## src/rtl/perf_pkg.sv

```systemverilog
// Shared definitions for the perf read bus: widths, address type and the
// per-channel offset helpers used by every perf agent's readout decoder.
package perf_pkg;

  localparam int PERF_ADDR_W = 8;
  localparam int PERF_DATA_W = 32;

  typedef logic [PERF_ADDR_W-1:0] perf_addr_t;
  typedef logic [PERF_DATA_W-1:0] perf_data_t;

  // Low 32 bits of channel n live at an even offset.
  function automatic int perf_lo_off(input int n);
    return 2 * n;
  endfunction

  // Upper bits of channel n sit directly after its low word.
  function automatic int perf_hi_off(input int n);
    return 2 * n + 1;
  endfunction

  // Status word follows the last channel's hi word.
  function automatic int perf_status_off(input int num_ch);
    return 2 * num_ch;
  endfunction

endpackage

```

## src/rtl/perf_if.sv

```systemverilog
// Perf read bus. Handshake: the master presents addr with stb high for one
// cycle per read (stb held k cycles means k reads); the addressed slave
// answers with ack and data in the following cycle only. There is no
// back-pressure: stall is always 0 from this slave.
interface perf_if;
  import perf_pkg::*;

  perf_addr_t addr;
  logic       stb;
  perf_data_t data;
  logic       ack;
  logic       stall;

  modport master (output addr, output stb, input data, input ack, input stall);
  modport slave  (input addr, input stb, output data, output ack, output stall);

endinterface

```

## src/rtl/perf_counter_bank_ch.sv

```systemverilog
// One performance counter channel: a CNT_W-bit event counter with a sticky
// overflow flag. SATURATE selects hold-at-all-ones versus wrap-to-zero.
// clear has priority over incr.
module perf_counter_bank_ch #(
  parameter int CNT_W    = 48,
  parameter bit SATURATE = 1'b0
) (
  input  logic             clk,
  input  logic             reset,
  input  logic             incr,
  input  logic             clear,
  output logic [CNT_W-1:0] value,
  output logic             ovf
);

  logic [CNT_W-1:0] value_nxt;
  logic             ovf_nxt;

  // Next count and flag: clear first, then increment with overflow policy.
  always_comb begin
    value_nxt = value;
    ovf_nxt   = ovf;
    if (clear) begin
      value_nxt = '0;
      ovf_nxt   = 1'b0;
    end else if (incr) begin
      if (&value) begin
        ovf_nxt   = 1'b1;
        value_nxt = SATURATE ? value : '0;
      end else begin
        value_nxt = value + 1'b1;
      end
    end
  end

  // Counter and sticky flag registers.
  always_ff @(posedge clk) begin
    if (reset) begin
      value <= '0;
      ovf   <= 1'b0;
    end else begin
      value <= value_nxt;
      ovf   <= ovf_nxt;
    end
  end

endmodule

```

## src/rtl/perf_counter_bank.sv

```systemverilog
// Multi-channel performance counter bank on the perf read bus.
// Window: BASE_ADDR + 2n = counter[n] low word, +2n+1 = upper bits,
// +2*NUM_CH = overflow status. Reads are answered one cycle after stb.
// Optional macro PERF_COUNTER_BANK_SNAPSHOT_EN: reading a low word latches
// that channel's upper bits into a shadow, which the hi read then returns.
module perf_counter_bank
  import perf_pkg::*;
#(
  parameter perf_addr_t BASE_ADDR = 8'h00,
  parameter int         NUM_CH    = 4,
  parameter int         CNT_W     = 48,
  parameter bit         SATURATE  = 1'b0
) (
  input  logic              i_clk,
  input  logic              i_reset,
  input  logic [NUM_CH-1:0] i_incr,
  input  logic              i_enable,
  input  logic              i_clear,
  perf_if.slave             perf
);

  if (int'(BASE_ADDR) + 2 * NUM_CH > 255) begin : g_bad_window
    $fatal(1, "perf_counter_bank: address window runs past 8'hFF");
  end

  logic [CNT_W-1:0]  cnt_val [NUM_CH];
  logic [63:0]       cnt_ext [NUM_CH];
  logic [31:0]       hi_word [NUM_CH];
  logic [NUM_CH-1:0] ovf_vec;
  logic [NUM_CH-1:0] lo_hit;

  // A 9-bit difference tells us both the offset and whether addr < BASE_ADDR.
  logic [8:0] diff;
  logic [7:0] off;
  logic       in_window;

  assign diff      = {1'b0, perf.addr} - {1'b0, BASE_ADDR};
  assign off       = diff[7:0];
  assign in_window = ~diff[8];

  for (genvar n = 0; n < NUM_CH; n++) begin : g_ch
    perf_counter_bank_ch #(
      .CNT_W    (CNT_W),
      .SATURATE (SATURATE)
    ) u_ch (
      .clk   (i_clk),
      .reset (i_reset),
      .incr  (i_incr[n] & i_enable),
      .clear (i_clear),
      .value (cnt_val[n]),
      .ovf   (ovf_vec[n])
    );

    assign cnt_ext[n] = 64'(cnt_val[n]);
    assign lo_hit[n]  = perf.stb && in_window && (int'(off) == perf_lo_off(n));

`ifdef PERF_COUNTER_BANK_SNAPSHOT_EN
    logic [31:0] shadow;

    // Latch the upper bits whenever the low word is read, so lo-then-hi is coherent.
    always_ff @(posedge i_clk) begin
      if (i_reset || i_clear) begin
        shadow <= '0;
      end else if (lo_hit[n]) begin
        shadow <= cnt_ext[n][63:32];
      end
    end

    assign hi_word[n] = shadow;
`else
    assign hi_word[n] = cnt_ext[n][63:32];
`endif
  end

  logic        rd_hit;
  logic [31:0] rd_data;

  // Address decode and readout mux over the current (pre-increment) state.
  always_comb begin
    rd_hit  = 1'b0;
    rd_data = '0;
    if (perf.stb && in_window) begin
      for (int n = 0; n < NUM_CH; n++) begin
        if (int'(off) == perf_lo_off(n)) begin
          rd_hit  = 1'b1;
          rd_data = cnt_ext[n][31:0];
        end
        if (int'(off) == perf_hi_off(n)) begin
          rd_hit  = 1'b1;
          rd_data = hi_word[n];
        end
      end
      if (int'(off) == perf_status_off(NUM_CH)) begin
        rd_hit  = 1'b1;
        rd_data = 32'(ovf_vec);
      end
    end
  end

  // Registered response: ack and data appear in the cycle after stb.
  always_ff @(posedge i_clk) begin
    if (i_reset) begin
      perf.ack  <= 1'b0;
      perf.data <= '0;
    end else begin
      perf.ack  <= rd_hit;
      perf.data <= rd_data;
    end
  end

  assign perf.stall = 1'b0;

endmodule
```

## src/flat_wrapper.sv

```systemverilog
// flat-port wrapper written by rule: the top's interface ports become plain ports
module perf_counter_bank_flat import perf_pkg::*;
#(
  parameter perf_addr_t BASE_ADDR = 8'h00,
  parameter int         NUM_CH    = 4,
  parameter int         CNT_W     = 48,
  parameter bit         SATURATE  = 1'b0
)
  (i_clk, i_reset, i_incr, i_enable, i_clear, perf_addr, perf_stb, perf_data, perf_ack, perf_stall);
  perf_if perf_i ();
  input  logic i_clk;
  input  logic i_reset;
  input  logic [NUM_CH-1:0] i_incr;
  input  logic i_enable;
  input  logic i_clear;
  input wire logic [$bits(perf_i.addr)-1:0] perf_addr;
  input wire logic [$bits(perf_i.stb)-1:0] perf_stb;
  output wire logic [$bits(perf_i.data)-1:0] perf_data;
  output wire logic [$bits(perf_i.ack)-1:0] perf_ack;
  output wire logic [$bits(perf_i.stall)-1:0] perf_stall;
  assign perf_i.addr = perf_addr;
  assign perf_i.stb = perf_stb;
  assign perf_data = perf_i.data;
  assign perf_ack = perf_i.ack;
  assign perf_stall = perf_i.stall;
  perf_counter_bank #(.BASE_ADDR(BASE_ADDR), .NUM_CH(NUM_CH), .CNT_W(CNT_W), .SATURATE(SATURATE)) u_core (.i_clk(i_clk), .i_reset(i_reset), .i_incr(i_incr), .i_enable(i_enable), .i_clear(i_clear), .perf(perf_i));
endmodule
```

## config.mk

```make
export PLATFORM = asap7
export DESIGN_NAME = perf_counter_bank_flat
export DESIGN_NICKNAME = d
export VERILOG_FILES = /design/src/rtl/perf_pkg.sv /design/src/rtl/perf_if.sv /design/src/rtl/perf_counter_bank_ch.sv /design/src/rtl/perf_counter_bank.sv /design/src/flat_wrapper.sv
export SDC_FILE = /design/constraint.sdc
export NUM_CORES = 1
export LEC_CHECK = 0
export BUFFER_PORTS_ARGS = -buffer_cell BUFx2_ASAP7_75t_R
export CAP_MARGIN = 5
export CORE_UTILIZATION = 64
export CORNER = WC
export CTS_CLUSTER_SIZE = 10
export DETAILED_ROUTE_END_ITERATION = 12
export PLACE_DENSITY = 0.84
export SLEW_MARGIN = 10
export SYNTH_ARGS = -nofsm -noshare
export SYNTH_HDL_FRONTEND = slang
export SYNTH_SLANG_ARGS = --single-unit
```

## constraint.sdc

```tcl
# times in ps, capacitances in fF
create_clock -name i_clk -period 1134 [get_ports i_clk]
set_input_delay 56.7 -clock i_clk [delete_from_list [all_inputs] [get_ports i_clk]]
set_output_delay 56.7 -clock i_clk [all_outputs]
set_load 1 [all_outputs]
```

==> Yosys cells after proc, flatten, opt, wreduce, memory -nomap -nowiden <==
Index checks and enable logic that the tools add are counted.
{ "word_totals": {"wordCells": 64, "output_inout_bits": 34, "regBits": 229} }
{ "classes": {"addsub": 4, "n_reduce_logical": 13, "bitwise_logic": 5, "n_mux": 22, "n_eq_ne": 8} }
{ "op_table": {"columns": ["operator", "n"], "rows": [
  ["$mux W32", 7],
  ["$reduce_and A49 Y1", 4],
  ["$add A48 B1 Y48 const B", 4],
  ["$mux W48", 4],
  ["$reduce_and A48 Y1", 4],
  ["$eq A8 B4 Y1 const B", 4],
  ["$eq A8 B3 Y1 const B", 2],
  ["$mux W16", 1],
  ["$mux W1", 9],
  ["$eq A8 B2 Y1 const B", 1],
  ["$eq A8 B5 Y1 const B", 1],
  ["$logic_not A8 Y1", 1],
  ["$and A1 B1 Y1", 4],
  ["$mux W4", 1],
  ["$reduce_or A2 Y1", 2],
  ["$reduce_or A4 Y1", 1],
  ["$reduce_or A3 Y1", 1],
  ["$not A1 Y1", 1]
]} }

==> Depth between registers and ports, before layout <==
Gate-level depths: netlist of run 1.
{ "logic_depth": {"depth_word": 10, "ltp_mapped": 8, "mapped_depth_nobuf": 5} }

==> Cells and area by module <==
From an unflattened synthesis of run 1, not the netlist that was laid out.
{ "unflattened": {"hier_cells": 1783, "area_unflattened_um2": 208.523} }
{ "by_module_without_submodules": {"columns": ["mod", "cells_per_inst", "instances", "area_per_inst_um2"], "rows": [
  ["perf_counter_bank_ch", 344, 4, 41.407],
  ["perf_counter_bank", 407, 1, 42.894]
]} }

==> Worst setup path after synthesis of run 1 <==
No wires, ideal clock.
{ "synth_timing": {"kind": "register to register", "startpoint": "reg u_core.g_ch[3].u_ch.value[25]", "endpoint": "reg u_core.g_ch[3].u_ch.value[47]", "required_time_ps": 1126.1, "path_slack_ps": 622.9, "path_stages_with_launch": 8, "n_path_buf": 2, "arrival_ps": 503.2, "path_cell_list": "DFFHQNx1 -> OR4x2 -> OR5x2 -> OR2x2 -> BUFx6f -> OR4x1 -> OA211x2 -> BUFx6f"} }
{ "synth_between": {"elab_chain_cells": 2} }
{ "synth_lines": {"columns": ["item", "line_no", "source"], "rows": [
  ["from (decl)", "perf_counter_bank_ch.sv:12", "output logic [CNT_W-1:0] value,"],
  ["from (signal assigned)", "perf_counter_bank_ch.sv:42", "value <= value_nxt;"],
  ["$add A48 B1 Y48 or $reduce_and A48 Y1 (tied branches)", "perf_counter_bank_ch.sv:31, perf_counter_bank_ch.sv:27", null],
  ["$mux W48 *", "perf_counter_bank_ch.sv:27", "if (&value) begin"]
]} }
Mark *: on every way between the ends. The rest lies on a longest branch, timed or not.
A chain may end at the register's enable or synchronous reset.

==> Worst setup path in the final report of run 1 <==
{ "layout_timing": {"startpoint": "reg u_core.g_ch[0].u_ch.value[4]", "endpoint": "reg u_core.g_ch[0].u_ch.value[32]"} }
{ "layout_between": {"elab_chain_cells": 2} }
{ "layout_lines": {"columns": ["item", "line_no"], "rows": [
  ["from (decl)", "perf_counter_bank_ch.sv:12"],
  ["from (signal assigned)", "perf_counter_bank_ch.sv:42"],
  ["$add A48 B1 Y48 or $reduce_and A48 Y1 (tied branches)", "perf_counter_bank_ch.sv:31, perf_counter_bank_ch.sv:27"],
  ["$mux W48 *", "perf_counter_bank_ch.sv:27"]
]} }
Marks and branches as above.

==> run summary, run 1 <==
==================================================================================================
Outcome                                                                               complete, no violations
Vias in the first global route                                                              11,381
Sequential standard cell area                                                          66.78 sq um
Final-layout fill cell count                                                                 1,373
Nets in the synthesized netlist                                                              1,338
Cells after Synth                                                                            1,321
Final Core Density                                                                          67.88%
Endpoint of the worst hold-timing path                                                u_core.g_ch[2].u_ch.value[3]$_SDFFE_PP0P_
Synth area leader                                                                     DFFHQNx1_ASAP7_75t_R
Netlist Area Pre-Place                                                                 179.1 sq um
Layout cell share with drive strength beyond 1                                              31.36%
Final weighted congestion of routability-driven global placement                            0.6330
Startpoint of the most critical register-to-register path                             u_core.g_ch[0].u_ch.value[4]$_SDFFE_PP0P_
Number of CTS-inserted buffers                                                                  28
Post-synthesis sequential area ratio                                                        37.29%
Post-CTS repair timing setup buffer count                                                        0
Minimum clock period after layout                                                         597.4 ps
Kind of capture point of the worst setup path                                             register
Reg-to-reg setup timing slack                                                               537 ps
Final-report setup violation count                                                               0
Count of nets after finishing                                                                1,336
Count of max-cap constraint violations                                                           0
Portion of synthesized cell area occupied by the leading cell type                          37.29%
Slowest cell on crit path                                                             OR4x1_ASAP7_75t_R
Root Driver                                                                           BUFx4_ASAP7_75t_R
Tightest Pin Transition                                                                   276.8 ps
DRC marker count from the first detailed-route iteration                                       489
Die width                                                                                 18.73 um
Multi-input logic area                                                                 101.1 sq um
Vias per std cell                                                                            8.957
Floorplan die area                                                                     350.7 sq um
Clock sink count                                                                               229
Path depth of the worst reg2reg path                                                             5
Via count of the routed design                                                              13,033
Post-detail-place hpwl                                                                    2.985 mm
First-pass GRT wire length                                                                6.190 mm
Arrival time at the worst endpoint                                                          717 ps
Setup CP Type                                                                           reg -> reg
Type of element launching the critical path                                               register
Total routing usage reported by global routing                                              13.88%
Critical path's largest stage delay                                                         141 ps
Hold Violations, Final                                                                           0
Library cell with the highest instance count after synthesis                          DFFHQNx1_ASAP7_75t_R
Die span in y                                                                             18.73 um
Power per unit of standard cell area                                                  1839 mW/mm^2
Skew final                                                                                12.58 ps
Number of storage elements in the synthesis netlist                                            229
Final wirelength                                                                          4.102 mm
Final Instance Area                                                                    186.5 sq um
Number of distinct standard cells referenced by the synthesized netlist                         36
Unrepaired setup endpoints after global routing                                                 no
Average footprint of a synthesized cell                                               0.1356 sq um
Power, Total                                                                              343.0 uW
Final total negative setup slack                                                              0 ps
Top cell by count, worst path                                                         OR5x1_ASAP7_75t_R
Antenna diode instance count                                                                     0
Number of buffer and inverter stages on the critical path                                        0
Standard-cell row count                                                                         61
Avg WL per Cell                                                                           2.819 um
Leakage power of the design                                                               2.318 uW
Clock transition time at the flip-flop clock pins of the worst setup and hold paths          23 ps
Data required time of the worst path                                                       1254 ps
TritonCTS clock tree                                                                         built
Hold depth                                                                                       5
Fraction of registers with async set/reset                                                      0%
Area after detailed placement                                                          178.6 sq um
First-pass DRT Iterations                                                                        4
Number of max-slew violations in the final report                                                0
Maximum vdd drop                                                                        0.001824 V
Number of synthesis warnings                                                                     1
Remaining antenna violation count                                                                0
Port Buf Inserts                                                                                49
Reg-to-reg critical path endpoint                                                     u_core.g_ch[0].u_ch.value[32]$_SDFFE_PP0P_
Clock Path Buffers                                                                               3
Chain of cells forming the critical path                                              OR5x1, OR4x1, OR3x1, OR5x1, AOI21x1
Share of the cycle needed by the critical path after routing                                52.68%
Fin Hold WS                                                                               7.247 ps
Pin count of the biggest net entering global routing                                           120
Biggest area contributors in the synthesized netlist                                  DFFHQNx1_ASAP7_75t_R (37%), XOR2x2_ASAP7_75t_R (6.4%), OR4x1_ASAP7_75t_R (6.4%)
List of most frequent post-synthesis cells                                            DFFHQNx1_ASAP7_75t_R (229), OR3x1_ASAP7_75t_R (124), OR4x1_ASAP7_75t_R (113)
Worst slew margin relative to its limit                                                     13.51%
Dominant register cell in the synthesized netlist                                     DFFHQNx1_ASAP7_75t_R
Path category of the worst min-delay check                                               in -> reg
Worst-Skew Late Latency                                                                     149 ps
Top-level I/O count                                                                             51
Top Family by Delay on Critical Path                                                  simple AND/OR/NAND/NOR gates
Core area                                                                              274.8 sq um
DR DRC count                                                                                     0
Residual overflow from global routing                                                            0
Area overhead of the layout relative to synthesis                                           4.169%
CTS H-tree depth                                                                                 1
Maximum clock frequency                                                                  1.674 GHz
Launch instance of the worst min-delay path                                                i_clear
Maximum fanout count along the critical path                                                    21
Starting density of the core                                                                65.16%
==================================================================================================
-- area by class of cell --
class | instances | area share (%)
multi-input combinational | 920 | 54.19
sequential | 229 | 35.80
clock buffer | 44 | 3.353
timing repair buffer | 70 | 3.111
tap | 122 | 1.907
inverter | 69 | 1.618
tie | 1 | 0.02345
-- how the worst max path moves through the flow --
stage / start / end / cells after the start
CTS: u_core.g_ch[0].u_ch.value[4]$_SDFFE_PP0P_ / u_core.g_ch[0].u_ch.value[32]$_SDFFE_PP0P_ / 5
finish: u_core.g_ch[0].u_ch.value[4]$_SDFFE_PP0P_ / u_core.g_ch[0].u_ch.value[32]$_SDFFE_PP0P_ / 5
detailed placement: perf_addr[7] / u_core.perf.data[0]$_SDFF_PP0_ / 7
global placement: perf_addr[7] / u_core.perf.data[0]$_SDFF_PP0_ / 7
global route: u_core.g_ch[0].u_ch.value[4]$_SDFFE_PP0P_ / u_core.g_ch[0].u_ch.value[21]$_SDFFE_PP0P_ / 5
floorplan: u_core.g_ch[3].u_ch.value[25]$_SDFFE_PP0P_ / u_core.g_ch[3].u_ch.value[47]$_SDFFE_PP0P_ / 7
-- per-stage QoR --
step | cells | setup slack (ps)
global placement | 1397 | 548.7
CTS | 1453 | 543.4
detailed placement | 1397 | 545.7
finish | 1455 | 536.6
global route | 1455 | 521.2
floorplan | 1321 | 622.9
-- layout by cell type (no fill, tap or decap), types with 20 or more instances in the layout --
cell type,count
AOI21x1_ASAP7_75t_R,23
INVx1_ASAP7_75t_R,69
AND2x2_ASAP7_75t_R,89
OR4x1_ASAP7_75t_R,113
OR2x2_ASAP7_75t_R,46
NOR2x1_ASAP7_75t_R,20
OR3x1_ASAP7_75t_R,124
XOR2x2_ASAP7_75t_R,72
OAI21x1_ASAP7_75t_R,56
NAND2x1_ASAP7_75t_R,39
OA21x2_ASAP7_75t_R,28
DFFHQNx1_ASAP7_75t_R,229
AND3x1_ASAP7_75t_R,85
BUFx8_ASAP7_75t_R,26
BUFx2_ASAP7_75t_R,76
OA22x2_ASAP7_75t_R,20
OR5x1_ASAP7_75t_R,52
OAI22x1_ASAP7_75t_R,64
-- cell families after synthesis --
kind of cell / count (synthesis) / synth area share, %
buffers and inverters: 171 / 6.237
DFF: 229 / 37.29
other: 1 / 0.02443
and+or+nand+nor: 606 / 32.33
AOI/OAI and AO/OA: 228 / 16.41
xor gates and xnor gates: 86 / 7.702
-- where the power goes --
part | internal (uW) | leakage (uW) | switching, uW
registers | 189 | 0.573 | 0.358
logic | 2.63 | 1.63 | 5.23
clock network | 78.8 | 0.112 | 65.0
total | 270 | 2.32 | 70.6
-- layer usage --
layer | routed length, um | global-route usage [%]
M7 | 5 | 0.1955
M4 | 576 | 3.657
M6 | 0 | 0
M2 | 1435 | 33.44
M5 | 104 | 2.548
M3 | 1978 | 27.90
-- flip-flops by register name, summed over array words and instances (netlist names) --
name,count
u_core.g_ch.u_ch.ovf,4
u_core.g_ch.u_ch.value,192
u_core.perf.ack,1
u_core.perf.data,32
-- worst reg2reg max path, delay by kind of cell, from the launching register on --
| family | cells | stage delay [ps] |
|---|---|---|
| and+or+nand+nor | 4 | 450 |
| DFF | 1 | 101 |
| AOI/OAI and AO/OA | 1 | 20 |
-- repair_timing --
action | CTS | global route
hold buffers | 12 | 0
gates resized for setup | 0 | 0
endpoints found under the hold margin | 10 | 0
Note: power is estimated with default switching activity, not from simulation.
==> run 2: changes to the inputs <==
--- a/config.mk
+++ b/config.mk
@@ -7,11 +7,11 @@
 export LEC_CHECK = 0
 export BUFFER_PORTS_ARGS = -buffer_cell BUFx2_ASAP7_75t_R
 export CAP_MARGIN = 5
-export CORE_UTILIZATION = 64
+export CORE_UTILIZATION = 56
 export CORNER = WC
 export CTS_CLUSTER_SIZE = 10
 export DETAILED_ROUTE_END_ITERATION = 12
-export PLACE_DENSITY = 0.84
+export PLACE_DENSITY = 0.78
 export SLEW_MARGIN = 10
 export SYNTH_ARGS = -nofsm -noshare
 export SYNTH_HDL_FRONTEND = slang
==> constraint.sdc (replaced) <==
# times in ps, capacitances in fF
create_clock -name i_clk -period 530 [get_ports i_clk]
set_input_delay 26.5 -clock i_clk [delete_from_list [all_inputs] [get_ports i_clk]]
set_output_delay 26.5 -clock i_clk [all_outputs]
set_load 1 [all_outputs]
==> run 2 against run 1 <==
Against the previous run:
- worst setup slack lost 510 ps
- non-clock buffer count rose by 170
- critical path type unchanged
- total power grew 120%
- sequential share of layout area fell by 2.3 points
- clock-buffer cell count stayed put
- utilization decreased by 4.1 points
- first-iteration DRC count shrank 11%
- clock power up 120%
==> run summary, run 2 (same netlist as run 1, synthesis figures left out) <==
==================================================================================================
Outcome                                                                               complete, no violations   unchanged
Layout cell share with drive strength beyond 1                                              39.16%   was 31.36%
Most flop-heavy register                                                              u_core.g_ch.u_ch.value   unchanged
Floorplan die area                                                                     395.3 sq um   was 350.7 sq um
Type of element launching the critical path                                               register   unchanged
Standard-cell row count                                                                         65   was 61
Remaining antenna violation count                                                                0   unchanged
TritonCTS clock tree                                                                         built   unchanged
Maximum clock frequency                                                                  1.991 GHz   was 1.674 GHz
Multi-input logic area                                                                 101.1 sq um   unchanged
Number of CTS-inserted buffers                                                                  29   was 28
Data required time of the worst path                                                        671 ps   was 1254 ps
Pin count of the biggest net entering global routing                                            44   was 120
Avg WL per Cell                                                                           2.642 um   was 2.819 um
Tightest Pin Transition                                                                   193.1 ps   was 276.8 ps
Kind of capture point of the worst setup path                                             register   unchanged
Final total negative setup slack                                                              0 ps   unchanged
Worst-Skew Late Latency                                                                     149 ps   about the same
Setup CP Type                                                                           reg -> reg   unchanged
Port Buf Inserts                                                                                49   unchanged
Post-detail-place hpwl                                                                    3.254 mm   was 2.985 mm
Vias in the first global route                                                              12,073   was 11,381
Fin Hold WS                                                                               4.217 ps   was 7.247 ps
Share of the cycle needed by the critical path after routing                                94.76%   was 52.68%
Area after detailed placement                                                          190.4 sq um   was 178.6 sq um
Clock sink count                                                                               229   unchanged
Path category of the worst min-delay check                                               in -> reg   unchanged
Final wirelength                                                                          4.317 mm   was 4.102 mm
Die span in y                                                                             19.88 um   was 18.73 um
Commonest non-fill, non-tap cell in the layout                                        BUFx2_ASAP7_75t_R   was DFFHQNx1_ASAP7_75t_R
Leakage power of the design                                                               2.581 uW   was 2.318 uW
Count of hold-fix buffers inserted at cts                                                       23   was 12
Clock Path Buffers                                                                               3   unchanged
Residual overflow from global routing                                                            0   unchanged
First-pass GRT wire length                                                                6.486 mm   was 6.190 mm
Die width                                                                                 19.88 um   was 18.73 um
Largest register FFs                                                                           192   unchanged
Worst slew margin relative to its limit                                                     39.65%   was 13.51%
Vias per std cell                                                                            8.467   was 8.957
DRC marker count from the first detailed-route iteration                                       435   was 489
Root Driver                                                                           BUFx4_ASAP7_75t_R   unchanged
Clock transition time at the flip-flop clock pins of the worst setup and hold paths          23 ps   about the same
Count of nets after finishing                                                                1,507   was 1,336
Via count of the routed design                                                              13,835   was 13,033
Count of max-cap constraint violations                                                           0   unchanged
Final-report setup violation count                                                               0   unchanged
DR DRC count                                                                                     0   unchanged
Skew final                                                                                13.12 ps   was 12.58 ps
Power per unit of standard cell area                                                  3739 mW/mm^2   was 1839 mW/mm^2
Number of max-slew violations in the final report                                                0   unchanged
Maximum fanout count along the critical path                                                     7   was 21
First-pass DRT Iterations                                                                        4   unchanged
Final weighted congestion of routability-driven global placement                            0.6288   was 0.6330
Highest-count cells in the layout ignoring fill and taps                              BUFx2_ASAP7_75t_R (231), DFFHQNx1_ASAP7_75t_R (229), OR3x1_ASAP7_75t_R (124)   was DFFHQNx1_ASAP7_75t_R (229), OR3x1_ASAP7_75t_R (124), OR4x1_ASAP7_75t_R (113)
Post-CTS repair timing setup buffer count                                                        0   unchanged
Maximum vdd drop                                                                        0.001418 V   was 0.001824 V
Leading registers by flop count                                                       u_core.g_ch.u_ch.value x192, u_core.perf.data x32, u_core.g_ch.u_ch.ovf x4   unchanged
Final Instance Area                                                                    199.5 sq um   was 186.5 sq um
Starting density of the core                                                                57.26%   was 65.16%
Count of cells resized by post-cts repair                                                        0   unchanged
Top-level I/O count                                                                             51   unchanged
Minimum clock period after layout                                                         502.2 ps   was 597.4 ps
Hold Violations, Final                                                                           0   unchanged
Final-layout fill cell count                                                                 1,592   was 1,373
Unrepaired setup endpoints after global routing                                                 no   unchanged
Total routing usage reported by global routing                                              13.02%   was 13.88%
Arrival time at the worst endpoint                                                          644 ps   was 717 ps
Antenna diode instance count                                                                     0   unchanged
CTS H-tree depth                                                                                 1   unchanged
Final Core Density                                                                          63.79%   was 67.88%
Core area                                                                              312.7 sq um   was 274.8 sq um
Power, Total                                                                              745.9 uW   was 343.0 uW
Area overhead of the layout relative to synthesis                                           11.40%   was 4.169%
Sequential standard cell area                                                          66.78 sq um   unchanged
==================================================================================================
run 2: changes by cell type in the layout (fill, tap and decap cells not counted):
cell | previous run | this run
BUFx5_ASAP7_75t_R | 0 | 3
INVx5_ASAP7_75t_R | 0 | 1
BUFx24_ASAP7_75t_R | 1 | 0
BUFx4f_ASAP7_75t_R | 4 | 7
BUFx16f_ASAP7_75t_R | 1 | 0
BUFx2_ASAP7_75t_R | 76 | 231
BUFx10_ASAP7_75t_R | 1 | 2
BUFx3_ASAP7_75t_R | 1 | 6
BUFx6f_ASAP7_75t_R | 1 | 6
run 2: cell type report:
cell class / instances / area share [%]
tie cells: 1 / 0.02193
inverters: 69 / 1.513
well taps: 130 / 1.900
flip-flops and latches: 229 / 33.47
multi-input cells: 920 / 50.67
clock inverters: 1 / 0.05116
clock buffers: 44 / 3.245
repair buffers: 240 / 9.121
run 2: critical path, stage by stage, from the launching register on:
cell and delay (ps):
DFFHQNx1_ASAP7_75t_R 116, OR5x1_ASAP7_75t_R 80, OR4x1_ASAP7_75t_R 83, OR5x1_ASAP7_75t_R 104
OR5x1_ASAP7_75t_R 80, AND3x2_ASAP7_75t_R 31
run 2: worst paths after layout:
kind / slack, ps / to / cells past startpoint / from
worst max-delay path: 28 / u_core.g_ch[1].u_ch.value[46]$_SDFFE_PP0P_ / 5 / u_core.g_ch[1].u_ch.value[1]$_SDFFE_PP0P_
worst min-delay path: 4 / u_core.perf.ack$_SDFF_PP0_ / 4 / perf_addr[0]
worst max register to register: 28 / u_core.g_ch[1].u_ch.value[46]$_SDFFE_PP0P_ / 5 / u_core.g_ch[1].u_ch.value[1]$_SDFFE_PP0P_
worst min register to register: 89 / u_core.g_ch[1].u_ch.ovf$_SDFFE_PP0P_ / 1 / u_core.g_ch[1].u_ch.ovf$_SDFFE_PP0P_
run 2: layer usage:
| metal | global-route usage, % | part of all wire (%) | up-vias | routed length, um |
|---|---|---|---|---|
| M6 | 0 | 0 | 0 | 0 |
| M4 | 3.694 | 14 | 92 | 588 |
| M7 | 0 | 0 | - | 0 |
| M1 | - | - | 5153 | - |
| M3 | 27.14 | 50 | 1010 | 2140 |
| M5 | 1.934 | 2.2 | 2 | 95 |
| M2 | 30.28 | 35 | 7578 | 1492 |
run 2: metrics by stage:
stage	instances	setup slack, ps
after floorplan	1321	18.92
after global placement	1556	37.89
after detailed placement	1556	31.86
after CTS	1624	29.44
after global routing	1634	19.60
final	1634	27.77
run 2: power by group:
group	switching (uW)	leakage [uW]	total (uW)	internal (uW)
Clock	143	0.119	320	177
Combinational	12.9	1.89	21.9	7.02
Sequential	0.198	0.573	404	404
Total	156	2.58	746	588
==> run 3: changes to the inputs <==
--- a/config.mk
+++ b/config.mk
@@ -7,12 +7,14 @@
 export LEC_CHECK = 0
 export BUFFER_PORTS_ARGS = -buffer_cell BUFx2_ASAP7_75t_R
 export CAP_MARGIN = 5
-export CORE_UTILIZATION = 56
+export CORE_UTILIZATION = 57
 export CORNER = WC
 export CTS_CLUSTER_SIZE = 10
 export DETAILED_ROUTE_END_ITERATION = 12
-export PLACE_DENSITY = 0.78
+export PLACE_DENSITY = 0.79
 export SLEW_MARGIN = 10
 export SYNTH_ARGS = -nofsm -noshare
 export SYNTH_HDL_FRONTEND = slang
+export SYNTH_HIERARCHICAL = 1
+export SYNTH_MINIMUM_KEEP_SIZE = 0
 export SYNTH_SLANG_ARGS = --single-unit
==> run 3 against run 2 <==
Against the previous run:
- sequential share of layout area shrank 3.7 points
- critical endpoint is now u_core/g_ch[1].u_ch/value[42]$_SDFFE_PP0P_
- largest cell class unchanged
- via count grew 25%
- maximum frequency shrank 0.54%
- global-route usage grew 0.83 points
- clock skew grew 0.058 ps
==> run summary, run 3 <==
==================================================================================================
Starting density of the core                                                                57.88%   was 57.26%
DRC marker count from the first detailed-route iteration                                       477   was 435
Most flop-heavy register                                                              u_core/g_ch.u_ch/value   was u_core.g_ch.u_ch.value
Vias in the first global route                                                              15,012   was 12,073
Leading registers by flop count                                                       u_core/g_ch.u_ch/value x192, u_core/perf.data x32, u_core/g_ch.u_ch/ovf x4   was u_core.g_ch.u_ch.value x192, u_core.perf.data x32, u_core.g_ch.u_ch.ovf x4
CTS H-tree depth                                                                                 1   unchanged
Clock sink count                                                                               229   unchanged
Tightest Pin Transition                                                                   223.6 ps   was 193.1 ps
Unrepaired setup endpoints after global routing                                                 no   unchanged
Minimum clock period after layout                                                         505.0 ps   was 502.2 ps
Via count of the routed design                                                              17,245   was 13,835
Power per unit of standard cell area                                                  3387 mW/mm^2   was 3739 mW/mm^2
Largest register FFs                                                                           192   unchanged
Layout cell share with drive strength beyond 1                                              32.30%   was 39.16%
Average footprint of a synthesized cell                                               0.1170 sq um   was 0.1356 sq um
Arrival time at the worst endpoint                                                          635 ps   was 644 ps
Commonest non-fill, non-tap cell in the layout                                        INVx1_ASAP7_75t_R   was BUFx2_ASAP7_75t_R
Library cell with the highest instance count after synthesis                          INVx1_ASAP7_75t_R   was DFFHQNx1_ASAP7_75t_R
Number of synthesis warnings                                                                    37   was 1
Top-level I/O count                                                                             51   unchanged
Post-CTS repair timing setup buffer count                                                        0   unchanged
Clock Path Buffers                                                                               3   unchanged
Final-report setup violation count                                                               0   unchanged
Count of nets after finishing                                                                1,909   was 1,507
Path category of the worst min-delay check                                               in -> reg   unchanged
Number of CTS-inserted buffers                                                                  29   unchanged
Final weighted congestion of routability-driven global placement                            0.6412   was 0.6288
Dominant register cell in the synthesized netlist                                     DFFHQNx1_ASAP7_75t_R   unchanged
Switching power share of the total                                                          21.50%   was 20.88%
Kind of capture point of the worst setup path                                             register   unchanged
Power share of the combinational group                                                        4.2%   was 2.9%
Type of element launching the critical path                                               register   unchanged
Maximum clock frequency                                                                  1.980 GHz   was 1.991 GHz
Leakage power of the design                                                               3.012 uW   was 2.581 uW
Setup CP Type                                                                           reg -> reg   unchanged
Final wirelength                                                                          5.343 mm   was 4.317 mm
Netlist Area Pre-Place                                                                 208.5 sq um   was 179.1 sq um
Total routing usage reported by global routing                                              13.84%   was 13.02%
Port Buf Inserts                                                                                49   unchanged
Number of distinct standard cells referenced by the synthesized netlist                         39   was 36
Residual overflow from global routing                                                            0   unchanged
Floorplan die area                                                                     446.3 sq um   was 395.3 sq um
List of most frequent post-synthesis cells                                            INVx1_ASAP7_75t_R (244), DFFHQNx1_ASAP7_75t_R (229), OR3x1_ASAP7_75t_R (170)   was DFFHQNx1_ASAP7_75t_R (229), OR3x1_ASAP7_75t_R (124), OR4x1_ASAP7_75t_R (113)
Post-detail-place hpwl                                                                    4.118 mm   was 3.254 mm
DR DRC count                                                                                     0   unchanged
Pin count of the biggest net entering global routing                                            47   was 44
Fin Hold WS                                                                               8.661 ps   was 4.217 ps
Maximum fanout count along the critical path                                                     5   was 7
Die span in y                                                                             21.13 um   was 19.88 um
First-pass GRT wire length                                                                8.039 mm   was 6.486 mm
Antenna diode instance count                                                                     0   unchanged
Share of total power in the clock network                                                    42.6%   was 42.8%
Portion of synthesized cell area occupied by the leading cell type                          32.02%   was 37.29%
Final total negative setup slack                                                              0 ps   unchanged
Final-layout fill cell count                                                                 1,946   was 1,592
Maximum vdd drop                                                                        0.001534 V   was 0.001418 V
Cells after Synth                                                                            1,783   was 1,321
Remaining antenna violation count                                                                0   unchanged
Root Driver                                                                           BUFx4_ASAP7_75t_R   unchanged
Vias per std cell                                                                            8.412   was 8.467
Synth area leader                                                                     DFFHQNx1_ASAP7_75t_R   unchanged
Internal Pwr Total                                                                        594.1 uW   was 587.5 uW
Avg WL per Cell                                                                           2.606 um   was 2.642 um
Post-synthesis sequential area ratio                                                        32.02%   was 37.29%
Worst-Skew Late Latency                                                                     155 ps   was 149 ps
Highest-count cells in the layout ignoring fill and taps                              INVx1_ASAP7_75t_R (244), DFFHQNx1_ASAP7_75t_R (229), BUFx2_ASAP7_75t_R (179)   was BUFx2_ASAP7_75t_R (231), DFFHQNx1_ASAP7_75t_R (229), OR3x1_ASAP7_75t_R (124)
Data required time of the worst path                                                        660 ps   was 671 ps
Part of the power in registers                                                               53.2%   was 54.2%
Standard-cell row count                                                                         70   was 65
Clock transition time at the flip-flop clock pins of the worst setup and hold paths          23 ps   about the same
Hold Violations, Final                                                                           0   unchanged
Nets in the synthesized netlist                                                              1,800   was 1,338
Biggest area contributors in the synthesized netlist                                  DFFHQNx1_ASAP7_75t_R (32%), OR3x1_ASAP7_75t_R (7.1%), AND2x2_ASAP7_75t_R (6.8%)   was DFFHQNx1_ASAP7_75t_R (37%), XOR2x2_ASAP7_75t_R (6.4%), OR4x1_ASAP7_75t_R (6.4%)
Die width                                                                                 21.13 um   was 19.88 um
Skew final                                                                                13.18 ps   was 13.12 ps
TritonCTS clock tree                                                                         built   unchanged
Outcome                                                                               complete, no violations   unchanged
Count of cells resized by post-cts repair                                                        0   unchanged
Area overhead of the layout relative to synthesis                                           7.691%   was 11.40%
Share of the cycle needed by the critical path after routing                                95.28%   was 94.76%
Number of max-slew violations in the final report                                                0   unchanged
Fraction of registers with async set/reset                                                      0%   unchanged
First-pass DRT Iterations                                                                        4   unchanged
Number of storage elements in the synthesis netlist                                            229   unchanged
Core area                                                                              360.3 sq um   was 312.7 sq um
Count of max-cap constraint violations                                                           0   unchanged
Worst slew margin relative to its limit                                                     30.11%   was 39.65%
Switching power of the nets                                                               163.5 uW   was 155.8 uW
==================================================================================================
-- run 3: cell count changes after synthesis, moves of 24 or more --
cell | previous run | this run
INVx1_ASAP7_75t_R | 69 | 244
AO21x1_ASAP7_75t_R | 10 | 109
AND2x2_ASAP7_75t_R | 89 | 161
XOR2x2_ASAP7_75t_R | 72 | 0
OAI22x1_ASAP7_75t_R | 64 | 0
OR3x1_ASAP7_75t_R | 124 | 170
AND3x1_ASAP7_75t_R | 85 | 130
OR2x2_ASAP7_75t_R | 46 | 78
AO32x1_ASAP7_75t_R | 0 | 28
XNOR2x1_ASAP7_75t_R | 0 | 24
-- run 3: what timing repair did --
action	in CTS	in global routing
hold buffers	35	0
endpoints found under the hold margin	41	0
endpoints found under the setup margin	0	0
-- run 3: area by class of cell --
class                      count  area [sq um]  share of cell area [%]
sequential                   229         66.78                   29.74
tap                          140         4.082                   1.818
tie                            1       0.04374                 0.01948
multi-input combinational   1206         122.5                   54.56
timing repair buffer         179         13.56                   6.038
clock buffer                  47         6.648                   2.961
inverter                     246         10.79                   4.805
clock inverter                 2        0.1458                 0.06493
-- run 3: worst max-delay path: stages (launching register included) --
cell and delay [ps]:
DFFHQNx1_ASAP7_75t_R 98, OR4x1_ASAP7_75t_R 76, OR4x1_ASAP7_75t_R 85, OR4x1_ASAP7_75t_R 92, OR5x1_ASAP7_75t_R 85, OAI21x1_ASAP7_75t_R 16, BUFx2_ASAP7_75t_R 30
-- run 3: cells by family (layout without fill, tap and decap cells) --
family,after synthesis,in the layout,synth area share [%]
AOI/OAI and AO/OA,286,286,14.54
xor gates and xnor gates,60,60,4.783
buffers and inverters,347,474,9.202
DFF,229,229,32.02
other,1,1,0.02098
and+or+nand+nor,860,860,39.43
-- run 3: per-stage QoR --
step | power (uW) | setup WS (ps) | instance area, sq um | std cells | utilization, %
finish | 760.7 | 25.02 | 224.6 | 2050 | 62.33
CTS | 760.0 | 30.94 | 224.6 | 2050 | 62.33
floorplan | 441.6 | 64.47 | 208.5 | 1783 | -
detailed placement | 446.8 | 52.90 | 215.2 | 1966 | 59.74
global placement | 446.6 | 58.08 | 215.2 | 1966 | 59.74
global route | 776.9 | 14.44 | 224.6 | 2050 | 62.33
-- run 3: path summary, 6_finish.rpt --
path / start / end / slack, ps / cells past startpoint
max: u_core/g_ch[1].u_ch/value[17]$_SDFFE_PP0P_ / u_core/g_ch[1].u_ch/value[42]$_SDFFE_PP0P_ / 25 / 6
min reg2reg: u_core/g_ch[3].u_ch/ovf$_SDFFE_PP0P_ / u_core/g_ch[3].u_ch/ovf$_SDFFE_PP0P_ / 81 / 1
max reg2reg: u_core/g_ch[1].u_ch/value[17]$_SDFFE_PP0P_ / u_core/g_ch[1].u_ch/value[42]$_SDFFE_PP0P_ / 25 / 6
min: perf_addr[6] / u_core/perf.ack$_SDFF_PP0_ / 9 / 5
-- run 3: metal layers --
metal  up-vias  global-route usage [%]  part of all wire [%]  routed length (um)
M4         154                   3.657                    14                 758
M3        1536                   27.20                    47                2520
M6           0                       0                     0                   0
M7           -                       0                     0                   0
M2        9101                   33.35                    35                1893
M1        6454                       -                     -                   -
M5           0                   3.270                   3.2                 170
-- run 3: power by group through the flow --
stage               sequential, uW  combinational (uW)  clock, uW
global route                   404                33.2        339
detailed placement             418                28.3          0
floorplan                      418                23.2          0
finish                         405                32.1        324
global placement               418                28.1          0
CTS                            405                31.5        324
